<file path="config.mk">
export PLATFORM = ihp-sg13g2
export DESIGN_NAME = sr_latch_pw_sweeper
export DESIGN_NICKNAME = d
export VERILOG_FILES = /design/src/rtl/sr_sweep_pkg.sv /design/src/rtl/sweep_phase_timer.sv /design/src/rtl/sr_latch_pw_sweeper.sv
export SDC_FILE = /design/constraint.sdc
export NUM_CORES = 1
export LEC_CHECK = 0
export BUFFER_PORTS_ARGS = -buffer_cell sg13g2_buf_1
export CAP_MARGIN = 0
export CORE_UTILIZATION = 45
export DETAILED_ROUTE_END_ITERATION = 6
export PLACE_DENSITY = 0.7
export SLEW_MARGIN = 25
export SYNTH_ARGS = -nofsm -noshare
export SYNTH_HDL_FRONTEND = slang
export SYNTH_HIERARCHICAL = 1
export SYNTH_SLANG_ARGS = --single-unit
</file>
<file path="constraint.sdc">
create_clock -name clk -period 3 [get_ports clk]
set_input_delay 0.3 -clock clk [delete_from_list [all_inputs] [get_ports clk]]
set_output_delay 0.3 -clock clk [all_outputs]
set_load 0.01 [all_outputs]
</file>
<file path="src/rtl/sr_sweep_pkg.sv">
// Shared definitions for the SR-latch set-pulse-width sweeper.
//   state_e         : sequencer states
//   *_CYC_DEF       : default phase lengths in clock cycles
//   SYNC_STAGES     : depth of the latch_q clock-domain synchronizer
package sr_sweep_pkg;

  typedef enum logic [2:0] {
    S_IDLE,
    S_RST_PULSE,
    S_GAP,
    S_SET_PULSE,
    S_SETTLE,
    S_DECIDE,
    S_FINISH
  } state_e;

  localparam int unsigned RESET_CYC_DEF  = 10;
  localparam int unsigned GAP_CYC_DEF    = 3;
  localparam int unsigned SETTLE_CYC_DEF = 150;
  localparam int unsigned SYNC_STAGES    = 2;

endpackage

</file>
<file path="src/rtl/sweep_phase_timer.sv">
// Loadable down-counter shared by every timed phase of the sweeper.
//   clk, rst  : clock and synchronous active-high reset
//   load      : load load_val this cycle (asserted on phase entry)
//   load_val  : phase length minus one
//   zero      : counter has reached zero (last cycle of the phase)
module sweep_phase_timer #(
  parameter int unsigned W = 16
) (
  input  logic         clk,
  input  logic         rst,
  input  logic         load,
  input  logic [W-1:0] load_val,
  output logic         zero
);

  logic [W-1:0] cnt_q, cnt_d;

  // NOTE: give every variable a default at the top of always_comb so no
  // path leaves it unassigned and no latch is inferred.
  always_comb begin
    cnt_d = cnt_q;
    if (load) begin
      cnt_d = load_val;
    end else if (cnt_q != '0) begin
      cnt_d = cnt_q - W'(1);
    end
  end

  // NOTE: clocked state uses non-blocking assignments so every flop samples
  // pre-edge values regardless of statement order.
  always_ff @(posedge clk) begin
    if (rst) begin
      cnt_q <= '0;
    end else begin
      cnt_q <= cnt_d;
    end
  end

  assign zero = (cnt_q == '0);

endmodule

</file>
<file path="src/rtl/sr_latch_pw_sweeper.sv">
// Sequencer that finds the smallest set-pulse width (in cycles) that flips
// an SR latch, using a decade-refinement search.
//   clk, rst              : clock, synchronous active-high reset
//   start                 : launch a sweep (honoured only when idle)
//   pw_init, inc_init     : first trial width and first increment
//   latch_q               : latch Q, asynchronous to clk
//   latch_set/latch_reset : drives into the latch (never both high)
//   busy, done            : sweep in progress / one-cycle end pulse
//   found, overflow       : sweep outcome, held until next start
//   result_pw, trials     : smallest flipping width, trial count (saturating)
module sr_latch_pw_sweeper
  import sr_sweep_pkg::*;
#(
  parameter int unsigned PW_W       = 16,
  parameter int unsigned RESET_CYC  = RESET_CYC_DEF,
  parameter int unsigned GAP_CYC    = GAP_CYC_DEF,
  parameter int unsigned SETTLE_CYC = SETTLE_CYC_DEF
) (
  input  logic            clk,
  input  logic            rst,
  input  logic            start,
  input  logic [PW_W-1:0] pw_init,
  input  logic [PW_W-1:0] inc_init,
  input  logic            latch_q,
  output logic            latch_set,
  output logic            latch_reset,
  output logic            busy,
  output logic            done,
  output logic            found,
  output logic            overflow,
  output logic [PW_W-1:0] result_pw,
  output logic [15:0]     trials
);

  // Timer must hold both the widest pulse and the fixed settle window.
  localparam int unsigned    TMR_W  = (PW_W > 16) ? PW_W : 16;
  localparam logic [PW_W-1:0] DECADE = PW_W'(10);

  state_e                 state_q, state_d;
  logic [PW_W-1:0]        pw_q, pw_d, inc_q, inc_d, result_q, result_d;
  logic [15:0]            trials_q, trials_d;
  logic                   found_q, found_d, overflow_q, overflow_d;
  logic                   done_q, done_d, busy_q, busy_d;
  logic                   set_q, set_d, reset_q, reset_d;
  logic                   q_sample_q, q_sample_d;
  logic [SYNC_STAGES-1:0] sync_q, sync_d;

  logic                   tmr_load, tmr_zero;
  logic [TMR_W-1:0]       tmr_val;

  logic [PW_W+1:0]        pw_minus;
  logic [PW_W:0]          pw_plus;
  logic [PW_W-1:0]        inc_div;

  // pw - 2*inc at PW_W+2 bits: a non-zero top pair means the result went
  // negative (a non-negative result is <= pw and never reaches bit PW_W).
  assign pw_minus = {2'b00, pw_q} - {1'b0, inc_q, 1'b0};
  assign pw_plus  = {1'b0, pw_q} + {1'b0, inc_q};
  assign inc_div  = inc_q / DECADE;
  assign sync_d   = {sync_q[SYNC_STAGES-2:0], latch_q};

  sweep_phase_timer #(.W(TMR_W)) u_timer (
    .clk      (clk),
    .rst      (rst),
    .load     (tmr_load),
    .load_val (tmr_val),
    .zero     (tmr_zero)
  );

  always_comb begin
    state_d    = state_q;
    pw_d       = pw_q;
    inc_d      = inc_q;
    result_d   = result_q;
    trials_d   = trials_q;
    found_d    = found_q;
    overflow_d = overflow_q;
    q_sample_d = q_sample_q;
    tmr_load   = 1'b0;
    tmr_val    = '0;

    case (state_q)
      S_IDLE: begin
        if (start) begin
          pw_d       = pw_init;
          inc_d      = inc_init;
          found_d    = 1'b0;
          overflow_d = 1'b0;
          result_d   = '0;
          trials_d   = '0;
          state_d    = (inc_init == '0) ? S_FINISH : S_RST_PULSE;
        end
      end
      S_RST_PULSE: if (tmr_zero) state_d = S_GAP;
      // A zero-width trial bypasses SET_PULSE so latch_set never glitches.
      S_GAP:       if (tmr_zero) state_d = (pw_q == '0) ? S_SETTLE : S_SET_PULSE;
      S_SET_PULSE: if (tmr_zero) state_d = S_SETTLE;
      S_SETTLE: begin
        if (tmr_zero) begin
          q_sample_d = sync_q[SYNC_STAGES-1];
          state_d    = S_DECIDE;
        end
      end
      S_DECIDE: begin
        trials_d = (trials_q == 16'hFFFF) ? trials_q : trials_q + 16'd1;
        if (q_sample_q) begin
          // Flipped: record it, back off two steps and refine one decade.
          found_d  = 1'b1;
          result_d = pw_q;
          pw_d     = (pw_minus[PW_W+1:PW_W] != 2'b00) ? '0 : pw_minus[PW_W-1:0];
          inc_d    = inc_div;
          state_d  = (inc_div == '0) ? S_FINISH : S_RST_PULSE;
        end else if (pw_plus[PW_W]) begin
          overflow_d = 1'b1;
          pw_d       = '1;
          state_d    = S_FINISH;
        end else begin
          pw_d    = pw_plus[PW_W-1:0];
          state_d = (inc_q == '0) ? S_FINISH : S_RST_PULSE;
        end
      end
      S_FINISH: state_d = S_IDLE;
      default:  state_d = S_IDLE;
    endcase

    // Timer is reloaded with (length - 1) on entry to each timed phase.
    if (state_d != state_q) begin
      case (state_d)
        S_RST_PULSE: begin tmr_load = 1'b1; tmr_val = TMR_W'(RESET_CYC - 1);  end
        S_GAP:       begin tmr_load = 1'b1; tmr_val = TMR_W'(GAP_CYC - 1);    end
        S_SET_PULSE: begin tmr_load = 1'b1; tmr_val = TMR_W'(pw_q) - TMR_W'(1); end
        S_SETTLE:    begin tmr_load = 1'b1; tmr_val = TMR_W'(SETTLE_CYC - 1); end
        default:     begin tmr_load = 1'b0; tmr_val = '0;                     end
      endcase
    end
  end

  // Drives and busy are registered from the next state so they line up with
  // the phase itself; done is registered from FINISH, so busy falls as done rises.
  always_comb begin
    set_d   = (state_d == S_SET_PULSE);
    reset_d = (state_d == S_RST_PULSE);
    busy_d  = (state_d != S_IDLE);
    done_d  = (state_q == S_FINISH);
  end

  always_ff @(posedge clk) begin
    if (rst) begin
      state_q    <= S_IDLE;
      pw_q       <= '0;
      inc_q      <= '0;
      result_q   <= '0;
      trials_q   <= '0;
      found_q    <= 1'b0;
      overflow_q <= 1'b0;
      q_sample_q <= 1'b0;
      sync_q     <= '0;
      set_q      <= 1'b0;
      reset_q    <= 1'b0;
      busy_q     <= 1'b0;
      done_q     <= 1'b0;
    end else begin
      state_q    <= state_d;
      pw_q       <= pw_d;
      inc_q      <= inc_d;
      result_q   <= result_d;
      trials_q   <= trials_d;
      found_q    <= found_d;
      overflow_q <= overflow_d;
      q_sample_q <= q_sample_d;
      sync_q     <= sync_d;
      set_q      <= set_d;
      reset_q    <= reset_d;
      busy_q     <= busy_d;
      done_q     <= done_d;
    end
  end

  assign latch_set   = set_q;
  assign latch_reset = reset_q;
  assign busy        = busy_q;
  assign done        = done_q;
  assign found       = found_q;
  assign overflow    = overflow_q;
  assign result_pw   = result_q;
  assign trials      = trials_q;

endmodule

</file>
# Word-level counts from Yosys, hierarchy flattened
# Index checks and enable logic that the tools add are counted.
# word_totals
mem_count,0
romBits,0
ff_bits,92
word_cells,91
ramBits,0
inputBits,36
latch_bits,0
# op_classes
shift,0
n_reduce_logical,17
mux,37
bitwise_logic,0
eq_ne,17
magnitude_cmp,0
addsub,5
div_mod_pow,1
n_mul,0
# op_table
cell,n
16-bit two-way mux,12
16-bit case mux with 2 select lines,4
16-bit zero test,5
16-bit case mux with 4 select lines,1
3-bit two-way mux,11
"16-bit by 1-bit subtractor with 16-bit output, second input constant",2
3-bit case mux with 6 select lines,1
16-bit by 17-bit subtractor with 18-bit output,1
16-bit by 16-bit adder with 17-bit output,1
"16-bit by 1-bit adder with 16-bit output, second input constant",1
"16-bit by 4-bit divider with 16-bit output, second input constant",1
"16-bit == test, second input constant",1
16-bit nonzero test,1
"3-bit by 2-bit == test with 1-bit output, second input constant",4
"3-bit == test, second input constant",4
"2-bit inequality test, second input constant",5
"3-bit by 1-bit == test with 1-bit output, second input constant",2
1-bit two-way mux,6
3-bit AND reduction,2
2-bit nonzero test,3
1-bit case mux with 2 select lines,2
2-bit AND reduction,2
4-bit AND reduction,1
4-bit OR reduction,1
3 further kinds,3

# Logic depth before layout (Yosys ltp)
# Gate-level depths: netlist of run 1.
# logic_depth
word_depth,10
depth_mapped,26

# Hierarchy
# Netlist of run 1, hierarchy kept.
# by_module_without_submodules
module,cells_per_inst,seq_area_each_um2,instances,area_per_inst_um2
sr_latch_pw_sweeper,1070,3723.1,1,13345.7
sweep_phase_timer,101,783.8,1,1621.9

# Worst setup path before layout of run 1
# No wires, ideal clock.
# synth_timing
path_kind,register to register
start,reg inc_q[14]
end,reg u_timer.cnt_q[11]
path_stages_with_launch,26
t_arrival_ns,3.053
setup_slack_ns,-0.171
t_required_ns,2.882
cell_sequence,dfrbpq_1 buf_8 or2_1 buf_4 mux2_1 a21o_1 a221oi_1 nor2_1 a221oi_1 buf_4 nand2_2 mux2_1 buf_2 nand3_1 buf_2 nand3_1 and4_1 mux2_1 or4_1 o21ai_1 a21oi_1 nor2_1 o21ai_1 buf_4 a21oi_2 a21o_1
# synth_via
elab_chain_len,10
word_cells_on_any_way,21
cone_classes,add/sub: 1; div: 1; eq/ne: 5; mux: 10; reduce/logical: 4
# synth_lines
item,line_no,source
start: declaration,sr_latch_pw_sweeper.sv:40,"logic [PW_W-1:0] pw_q, pw_d, inc_q, inc_d, result_q, result_d;"
start signal: assignment,sr_latch_pw_sweeper.sv:165,inc_q <= inc_d;
16-bit by 4-bit divider with 16-bit output / 16-bit zero test (equally long branches),"sr_latch_pw_sweeper.sv:59, sr_latch_pw_sweeper.sv:119",
16-bit zero test / 3-bit two-way mux (equally long branches),"sr_latch_pw_sweeper.sv:112, sr_latch_pw_sweeper.sv:119",
"3-bit two-way mux, on equally long branches","sr_latch_pw_sweeper.sv:112, sr_latch_pw_sweeper.sv:113",
3-bit two-way mux *,sr_latch_pw_sweeper.sv:106,if (q_sample_q) begin
3-bit case mux with 6 select lines *,sr_latch_pw_sweeper.sv:82,case (state_q)
3-bit by 2-bit == test with 1-bit output (tied with other cells),sr_latch_pw_sweeper.sv:128,case (state_d)
4-bit OR reduction (no line),-,
1-bit two-way mux,sr_latch_pw_sweeper.sv:128,
1-bit two-way mux *,sr_latch_pw_sweeper.sv:127,if (state_d != state_q) begin
net tmr_load,sr_latch_pw_sweeper.sv:48,"logic tmr_load, tmr_zero;"
16-bit two-way mux / 2-bit nonzero test (equally long branches),-,
end signal: assignment,sweep_phase_timer.sv:35,cnt_q <= cnt_d;
end: declaration,sweep_phase_timer.sv:16,"logic [W-1:0] cnt_q, cnt_d;"
# Mark *: on every way through the listed nets, which the timed path passes. The rest lies on a longest branch.
# A chain may end at the register's enable or synchronous reset.

# Final worst setup path of run 1
# layout_timing
start,reg inc_q[14]
end,reg u_timer.cnt_q[10]
# The elaborated chain is that of the path after synthesis.

==> run metrics, run 1 <==
GRT overflow 0; largest cells by area after synthesis dfrbpq_1 (30%), a21oi_1 (7.5%), nand2_1 (5.5%); TritonCTS clock tree built; CTS H-tree lvls 4; GRT Util Overall 0.104; Hold Crit Class input pin to register; initial antenna violation count 0; crit path DAT 3.55 ns; Worst-Margin Slew approximately 0.7 ns; DR DRC count 0; die height 217 um; max frequency 293 MHz; share of layout cells above drive strength 1 0.0843; Clk Latency, worst-skew pair 0.31 ns; Metal3 routed WL 16300 um; Simple-Gate Fraction of Synth Area 0.308; Fin Clk Skew 0.0184 ns; drt wl/cell 24.4 um; leak pwr 931 nW; mux cell area share after synthesis 0.0170; nets@finish 1588; Fin Setup TNS -6.31 ns; PnR worst setup slack -0.408 ns; post-synth top area cell dfrbpq_1; Tapcells 0; most frequent cell after synthesis a21oi_1; Reg-to-Reg End u_timer/cnt_q[10]$_SDFFE_PP0P_; Comb pwr share 0.479; worst relative slew slack 0.727; Starting Density 0.463; CP peak stage delay 0.25 ns; Reg clk slew, reported paths 0.03 ns; Pwr Density between 300 and 400 nW/um2; Clk pwr share 0.197; sequential share of power 0.325; drt via density 6.24; vias in the first global route 9161; worst r2r src inc_q[14]$_SDFFE_PP0P_; DRT iter0 DRCs ~770; Synth Flop Type dfrbpq_1; Sw Ratio 0.351; die width 217 um; P&R area growth vs syn 24.6%; first-pass GRT wire length 58600 um; slowest CP cell or4_1; Seq/Total Area, Yosys 0.301; total number of vias 9698; final worst-path cycle share 1.14; Routed Antenna Nets 0; top cell type's share of synthesized area 0.301; largest family of logic cells by synthesized area simple AND/OR/NAND/NOR gates; first drt pass iteration count 5; Post-Syn Area between 10000 and 15000 um2; DRT Metal2 WL 19100 um; r2r setup slk -0.41 ns; required time of the critical path 3.14 ns; Setup crit end u_timer/cnt_q[10]$_SDFFE_PP0P_; status complete, but fails checks; Worst setup EP type register; critical setup path kind register to register; routed wl Metal4 2410 um; Bufs on Longest Clock Path 2; Final min period 3.41 ns; reg2reg path depth 23; Final Slew Violations 0; Final Power 6.12 mW; final number of hold-violating endpoints 0; crit path cell chain nor2b_1 > buf_2 > nand3_1 > buf_1 > a21o_1 > and3_1 > and3_1 > a221oi_1 > buf_2 > nand2_2 > mux2_1 > nand3_1 > buf_2 > buf_2 > a221oi_1 > nand4_1 > or4_1 > o21ai_1 > buf_2 > a21oi_2 > buf_2 > buf_8 > a221oi_1; max-fanout violation count 1; maxcap violations 0; clock tree root buffer cell buf_8; RSZ-0062 raised after global routing true; Post-CTS Hold Buffers 0; total CTS buffers 17; die area 47300 um2; Buffers on Ports 73; Setup crit start kind register; CP dominant cell by count buf_2; core footprint 32300 um2; TritonCTS Sinks approximately 90; I/O pin count 74; worst setup path startpoint inc_q[14]$_SDFFE_PP0P_; Final Setup Violations 20; Cell variety after synth 35; Placer Congestion 0.511; P_sw 2.15 mW; Syn. warnings 4; Post-DP HPWL 29500 um; n_diodes 0; top cells by count, synth a21oi_1 (123), nand2_1 (114), nor2_1 (108); Post-Synthesis Cells 1171; synthesized flop and latch total 92; final WL 37900 um; Synth Area per Inst 12.8 um2; XOR/XNOR share of the synthesized area 0.0737; maximum VDD drop 17.0 mV; row cnt 47; largest net degree at the start of global routing 17; CP max FO 8; area fraction in compound gates after synthesis 0.214; violated checks fanout limit, setup timing; P_int 3.97 mW
-- stage by stage --
| stage | hold WS, ns | utilization | std cells | setup WS, ns | cell area (um2) |
|---|---|---|---|---|---|
| after floorplan | 0.246 | - | 1261 | -0.114 | 15600 |
| after global placement | 0.250 | 0.527 | 1469 | -0.239 | 17000 |
| after detailed placement | 0.251 | 0.527 | 1469 | -0.426 | 17000 |
| after CTS | 0.127 | 0.567 | 1534 | -0.252 | 18300 |
| after global routing | 0.0946 | 0.577 | 1554 | -0.637 | 18700 |
| final | 0.141 | 0.577 | 1554 | -0.408 | 18700 |
-- kinds of logic (layout without fill, tap and decap cells) --
family | count (synthesis) | count (layout)
and+or+nand+nor | 513 | 513
AOI/OAI and AO/OA | 310 | 310
buffers and inverters | 164 | 457
DFF | 92 | 92
xor gates and xnor gates | 76 | 76
muxes | 14 | 14
other | 2 | 92
-- layout by cell type (no fill, tap or decap), types with 12 or more instances in the layout --
master	instances
nor2b_1	26
a21o_1	17
nand3_1	66
xnor2_1	56
dfrbpq_1	87
a22oi_1	31
nand4_1	20
nor2_1	101
buf_2	46
and2_1	24
buf_16	16
and3_1	14
xor2_1	20
nor3_1	42
buf_1	339
nand2b_1	16
inv_1	47
mux2_1	12
o21ai_1	89
tiehi	92
nor4_2	13
a221oi_1	46
nand2_1	110
a21oi_1	116
-- power by group through the flow --
stage / clock network [mW] / registers [mW] / logic [mW]
finish: 1.20 / 1.99 / 2.93
global route: 1.27 / 2.00 / 3.21
global placement: 0 / 1.99 / 2.45
CTS: 1.22 / 1.98 / 2.73
detailed placement: 0 / 2.00 / 2.50
floorplan: 0 / 1.93 / 1.83
-- critical path: cells and delay by family (launching register included) --
kind                   cells  cell delay (ns)
AND/OR/NAND/NOR            8             1.15
buffers and inverters      8             0.85
AO/OA/AOI/OAI              6             0.83
flip-flops                 1             0.23
multiplexers               1             0.18
-- per-layer routing --
layer	part of all wire	GRT usage	up-vias
Metal1	-	-	4870
Metal5	0.00079	0	-
Metal3	0.43	0.159	418
Metal2	0.50	0.263	4403
Metal4	0.064	0.00623	7
-- final cells by class --
cell class              instances  area (um2)
fillers                      1884       13700
multi-input cells             913        9410
clock inverters                 4        21.8
flip-flops and latches         92        4520
inverters                      43         234
repair buffers                393        3060
clock buffers                  17         749
tie cells                      92         668
-- state kept, by name (all words and copies together), names as in the netlist --
signal         cells
found              1
pw_q              16
state_q            3
result_pw         16
latch_reset        1
q_sample_q         1
u_timer/cnt_q     16
done               1
sync_q             2
trials            16
latch_set          1
overflow           1
inc_q             16
busy               1
-- timing repair --
action | CTS | global route
gates resized for setup | 37 | 33
endpoints found under the hold margin | 0 | 0
setup buffers | 49 | 31
pin swaps | 45 | 50
setup endpoints to repair | 20 | 38
cloned | 0 | 0
-- worst min path at each step --
stage,from,endpoint,cells after the start
3_3_place_gp,sync_q[0]$_SDFF_PP0_,sync_q[1]$_SDFF_PP0_,1
6_report,latch_q,sync_q[0]$_SDFF_PP0_,2
3_5_place_dp,sync_q[0]$_SDFF_PP0_,sync_q[1]$_SDFF_PP0_,1
5_1_grt,latch_q,sync_q[0]$_SDFF_PP0_,2
4_1_cts,latch_q,sync_q[0]$_SDFF_PP0_,2
2_1_floorplan,sync_q[0]$_SDFF_PP0_,sync_q[1]$_SDFF_PP0_,1
Note: power is estimated with default switching activity, not from simulation.
==> inputs of run 2 (changes only) <==
- CORE_UTILIZATION: 45 -> 42
- PLACE_DENSITY: 0.7 -> 0.64
- clock period: 3 -> 4.35 ns (I/O delays scaled with it)
==> run metrics, run 2 (synthesis results as in run 1) <==
maximum VDD drop 3.62 mV; register area 4510 um2; total CTS buffers 17; Routed Antenna Nets 0; largest net degree at the start of global routing 17; nets@finish 1376; n_diodes 0; initial antenna violation count 0; Post-DP HPWL between 20000 and 30000 um; leak pwr 1190 nW; Bufs on Longest Clock Path 2; Fillers 2192; Pwr Density 226 nW/um2; DRT iter0 DRCs 574; Tapcells 0; DR DRC count 0; Final Setup Violations 0; drt via density 6.51; first-pass GRT wire length 56600 um; multi-input logic area 9180 um2; CP max FO 8; max frequency 245 MHz; RSZ-0062 raised after global routing false; Setup crit start kind register; DRT Metal2 WL 18200 um; P&R area growth vs syn 11.4%; Buffers on Ports 73; commonest non-fill, non-tap cells in the layout buf_1 (178), a21oi_1 (122), nand2_1 (114); commonest non-fill, non-tap cell in the layout buf_1; core footprint 34900 um2; final WL 36200 um; TritonCTS clock tree built; Fin Clk Skew 0.00535 ns; total number of vias 8733; Metal3 routed WL 16400 um; routed wl Metal4 roughly 1500 um; die area 50100 um2; Final Power approximately 3.8 mW; Starting Density 0.430; Final Slew Violations 0; die height 224 um; Clk Latency, worst-skew pair 0.30 ns; Final min period 4.09 ns; die width 224 um; drt wl/cell between 20 and 30 um; max-fanout violation count 1; maxcap violations 0; status complete, but fails checks; critical setup path kind register to register; row cnt 49; TritonCTS Sinks between 90 and 100; final worst-path cycle share 0.940; violated checks fanout limit; Worst setup EP type register; GRT Util Overall 0.0951; crit path DAT 4.26 ns; r2r setup slk roughly 0.26 ns; share of layout cells above drive strength 1 0.0268; Post-CTS Hold Buffers 0; vias in the first global route 8655; GRT overflow 0; Fin Setup TNS 0 ns; Worst-Margin Slew 0.503 ns; I/O pin count 74; required time of the critical path 4.52 ns; Hold Crit Class register to register; first drt pass iteration count 4; Reg clk slew, reported paths 0.03 ns; clock tree root buffer cell buf_8; final number of hold-violating endpoints 0; Placer Congestion roughly 0.52; worst relative slew slack 0.799; CTS H-tree lvls 4
run 2: repair_timing:
| action | in CTS | in global routing |
|---|---|---|
| setup buffers | 0 | 2 |
| endpoints found under the hold margin | 0 | 0 |
| resized for setup | 0 | 3 |
| endpoints found under the setup margin | 0 | 16 |
run 2: worst paths after layout:
path	startpoint	to	depth (start not counted)
min	sync_q[0]$_SDFF_PP0_	sync_q[1]$_SDFF_PP0_	1
min reg2reg	sync_q[0]$_SDFF_PP0_	sync_q[1]$_SDFF_PP0_	1
max reg2reg	inc_q[14]$_SDFFE_PP0P_	u_timer/cnt_q[15]$_SDFFE_PP0P_	22
max	inc_q[14]$_SDFFE_PP0P_	u_timer/cnt_q[15]$_SDFFE_PP0P_	22
run 2: where the power goes:
group	switching (mW)	internal [mW]	total, mW
logic	0.965	0.589	1.55
registers	0.0807	1.29	1.37
clock network	0.282	0.553	0.836
run 2: cell type report:
cell class | instances | share of cell area
Inverter | 43 | 0.0140
Clock buffer | 17 | 0.0449
Sequential cell | 92 | 0.270
Timing Repair Buffer | 181 | 0.0791
Multi-Input combinational cell | 913 | 0.550
Clock inverter | 4 | 0.00131
Tie cell | 92 | 0.0400
run 2: stage by stage:
stage | hold WS (ns) | cell area (um2) | worst slack [ns] | utilization | std cells
after floorplan | 0.246 | 15600 | 1.18 | - | 1261
after global placement | 0.248 | 15900 | 0.296 | 0.455 | 1319
after detailed placement | 0.250 | 15900 | 0.177 | 0.455 | 1319
after CTS | 0.248 | 16600 | 0.124 | 0.478 | 1340
after global routing | 0.233 | 16700 | 0.0123 | 0.478 | 1342
final | 0.257 | 16700 | 0.260 | 0.478 | 1342
run 2: worst max-delay path, cell delays in order, from the launching register on:
cell	delay (ns)
dfrbpq_1	0.20
buf_1	0.17
or2_1	0.18
mux2_1	0.18
a21o_1	0.11
a221oi_1	0.30
xnor2_1	0.16
a22oi_1	0.22
buf_1	0.19
nand2b_1	0.11
a21o_1	0.14
nand2_1	0.16
a22oi_1	0.17
and4_1	0.23
mux2_1	0.19
or4_1	0.21
o21ai_1	0.29
a21oi_2	0.18
buf_1	0.16
buf_1	0.17
nor2b_1	0.08
a22oi_1	0.07
nor2_1	0.08
run 2: layer usage:
layer | vias to the layer above | track usage | part of all wire
Metal3 | 260 | 0.154 | 0.45
Metal2 | 4036 | 0.233 | 0.50
Metal4 | 0 | 0.000954 | 0.041
Metal1 | 4437 | - | -
Metal5 | - | 0 | 0
==> inputs of run 3 (changes only) <==
- ABC_AREA: unset -> 1
- CORE_MARGIN: unset -> 20
- PLACE_DENSITY: 0.64 -> 0.65
==> run metrics, run 3 <==
critical setup path kind register to register; clock tree root buffer cell buf_8; Reg-to-Reg End u_timer/cnt_q[2]$_SDFFE_PP0P_; Routed Antenna Nets 0; Cell variety after synth 33; n_diodes 0; final worst-path cycle share 1.07; largest net degree at the start of global routing 17; r2r setup slk -0.31 ns; top cell type's share of synthesized area 0.367; commonest non-fill, non-tap cell in the layout buf_1; Hold Crit Depth 1; Worst-Margin Slew 0.434 ns; worst relative slew slack 0.827; I/O pin count 74; Final Slew Violations 0; first-pass GRT wire length 46400 um; DRT iter0 DRCs 386; core footprint 28300 um2; final number of hold-violating endpoints 0; Hold Path Origin sync_q[0]$_SDFF_PP0_; row cnt 44; Clk Latency, worst-skew pair 0.31 ns; nets@finish about 1400; TritonCTS Sinks 92; vias in the first global route 7300; Placer Congestion between 0.5 and 0.6; total number of vias 7518; CP dominant cell by count nand2_2; Bufs on Longest Clock Path 2; largest cells by area after synthesis dfrbpq_1 (37%), a21oi_1 (8.5%), nand2_1 (8.0%); required time of the critical path 4.53 ns; Buffers on Ports 73; crit path DAT between 4 and 5 ns; TritonCTS clock tree built; Post-Syn Area ~12000 um2; worst r2r src inc_q[13]$_SDFFE_PP0P_; P&R area growth vs syn 28.3%; share of layout cells above drive strength 1 0.104; DR DRC count 0; Syn. warnings 4; max frequency 215 MHz; max-fanout violation count 1; GRT Util Overall 0.0894; reg2reg path depth 59; Buf+Inv Stages, Crit Path 10; Synth Area per Inst 12.3 um2; total CTS buffers 17; drt wl/cell 22.0 um; GRT overflow 0; final hold slack 0.257 ns; final WL 29900 um; die area 44500 um2; status complete, but fails checks; post-synth top area cell dfrbpq_1; die height between 200 and 250 um; Fin Clk Skew roughly 0.020 ns; Post-Synthesis Cells 995; Starting Density 0.433; most frequent cell after synthesis nand2_1; PnR worst setup slack -0.309 ns; critical path's top delay family simple AND/OR/NAND/NOR gates; CP max FO 6; drt via density 5.53; Final min period 4.66 ns; first drt pass iteration count 5; Reg clk slew, reported paths 0.03 ns; Synth Flop Type dfrbpq_1; Worst setup EP type register; Hold Path Sink sync_q[1]$_SDFF_PP0_; initial antenna violation count 0; Hold Crit Class register to register; Final Non-Filler Cells 1360; Tapcells 0; top cells by count, synth nand2_1 (136), inv_1 (133), nor2_1 (129); RSZ-0062 raised after global routing true; CP peak stage delay between 0.2 and 0.25 ns; fin util 0.556; Seq/Total Area, Yosys 0.367; die width 211 um; commonest non-fill, non-tap cells in the layout buf_1 (297), inv_1 (132), nor2_1 (124); synthesized flop and latch total 92; placed cell count roughly 1200; Post-DP HPWL 22400 um; Setup crit start kind register; violated checks fanout limit, setup timing; Final Setup Violations 16; maxcap violations 0; CTS H-tree lvls 4; slowest CP cell dfrbpq_2; Setup WS pre-CTS -0.226 ns
-- run 3: changes by cell type after synthesis, moves of 19 or more --
cell     before  now
buf_1        88   46
inv_1        43  133
nand2_1     114  136
nand2_2       3   47
nand3_1      66   44
nor2_1      108  129
nor3_1       48   29
o21ai_1      89   41
xnor2_1      56   18
-- run 3: layout make-up --
cell class	instances	area (um2)
clock inverters	4	21.8
tie cells	92	668
repair buffers	308	2340
fillers	1708	12600
multi-input cells	708	6680
clock buffers	17	749
inverters	139	787
flip-flops and latches	92	4510
-- run 3: how the worst max path moves through the flow --
| stage | cells past startpoint | to | startpoint |
|---|---|---|---|
| after detailed placement | 58 | u_timer/cnt_q[6]$_SDFFE_PP0P_ | inc_q[13]$_SDFFE_PP0P_ |
| after global placement | 57 | u_timer/cnt_q[0]$_SDFFE_PP0P_ | inc_q[13]$_SDFFE_PP0P_ |
| after floorplan | 58 | u_timer/cnt_q[0]$_SDFFE_PP0P_ | inc_q[13]$_SDFFE_PP0P_ |
| after global routing | 56 | u_timer/cnt_q[5]$_SDFFE_PP0P_ | inc_q[13]$_SDFFE_PP0P_ |
| after CTS | 57 | u_timer/cnt_q[11]$_SDFFE_PP0P_ | inc_q[13]$_SDFFE_PP0P_ |
| final | 59 | u_timer/cnt_q[2]$_SDFFE_PP0P_ | inc_q[13]$_SDFFE_PP0P_ |
-- run 3: per-layer routing --
layer / part of all wire / wire length [um] / global-route usage
Metal5: 0.00017 / 5 / 0
Metal3: 0.42 / 12400 / 0.134
Metal2: 0.53 / 15800 / 0.230
Metal4: 0.055 / 1640 / 0.00476
-- run 3: kinds of logic (layout without fill, tap and decap cells) --
family	after synthesis	after routing	synth area share
compound gates	222	222	0.184
flops	92	92	0.367
simple gates	460	460	0.315
buf+inv	193	468	0.102
xor+xnor	26	26	0.0307
other cells	2	92	0.00118
-- run 3: stage by stage --
stage	cell area (um2)	setup TNS, ns
global route	15800	-11.92
global placement	13900	-0.527
finish	15800	-4.43
floorplan	12900	0
CTS	15500	-1.05
detailed placement	13900	-3.30
-- run 3: timing repair --
item | CTS | global route
hold buffers | 0 | 0
pin swaps | 24 | 15
setup buffers | 92 | 22
gates resized for setup | 28 | 23
setup endpoints to repair | 16 | 21
Power of run 3 is left out: the tool's default activity adds up to more than one toggle a clock period on the data nets, which glitch-free logic cannot reach.
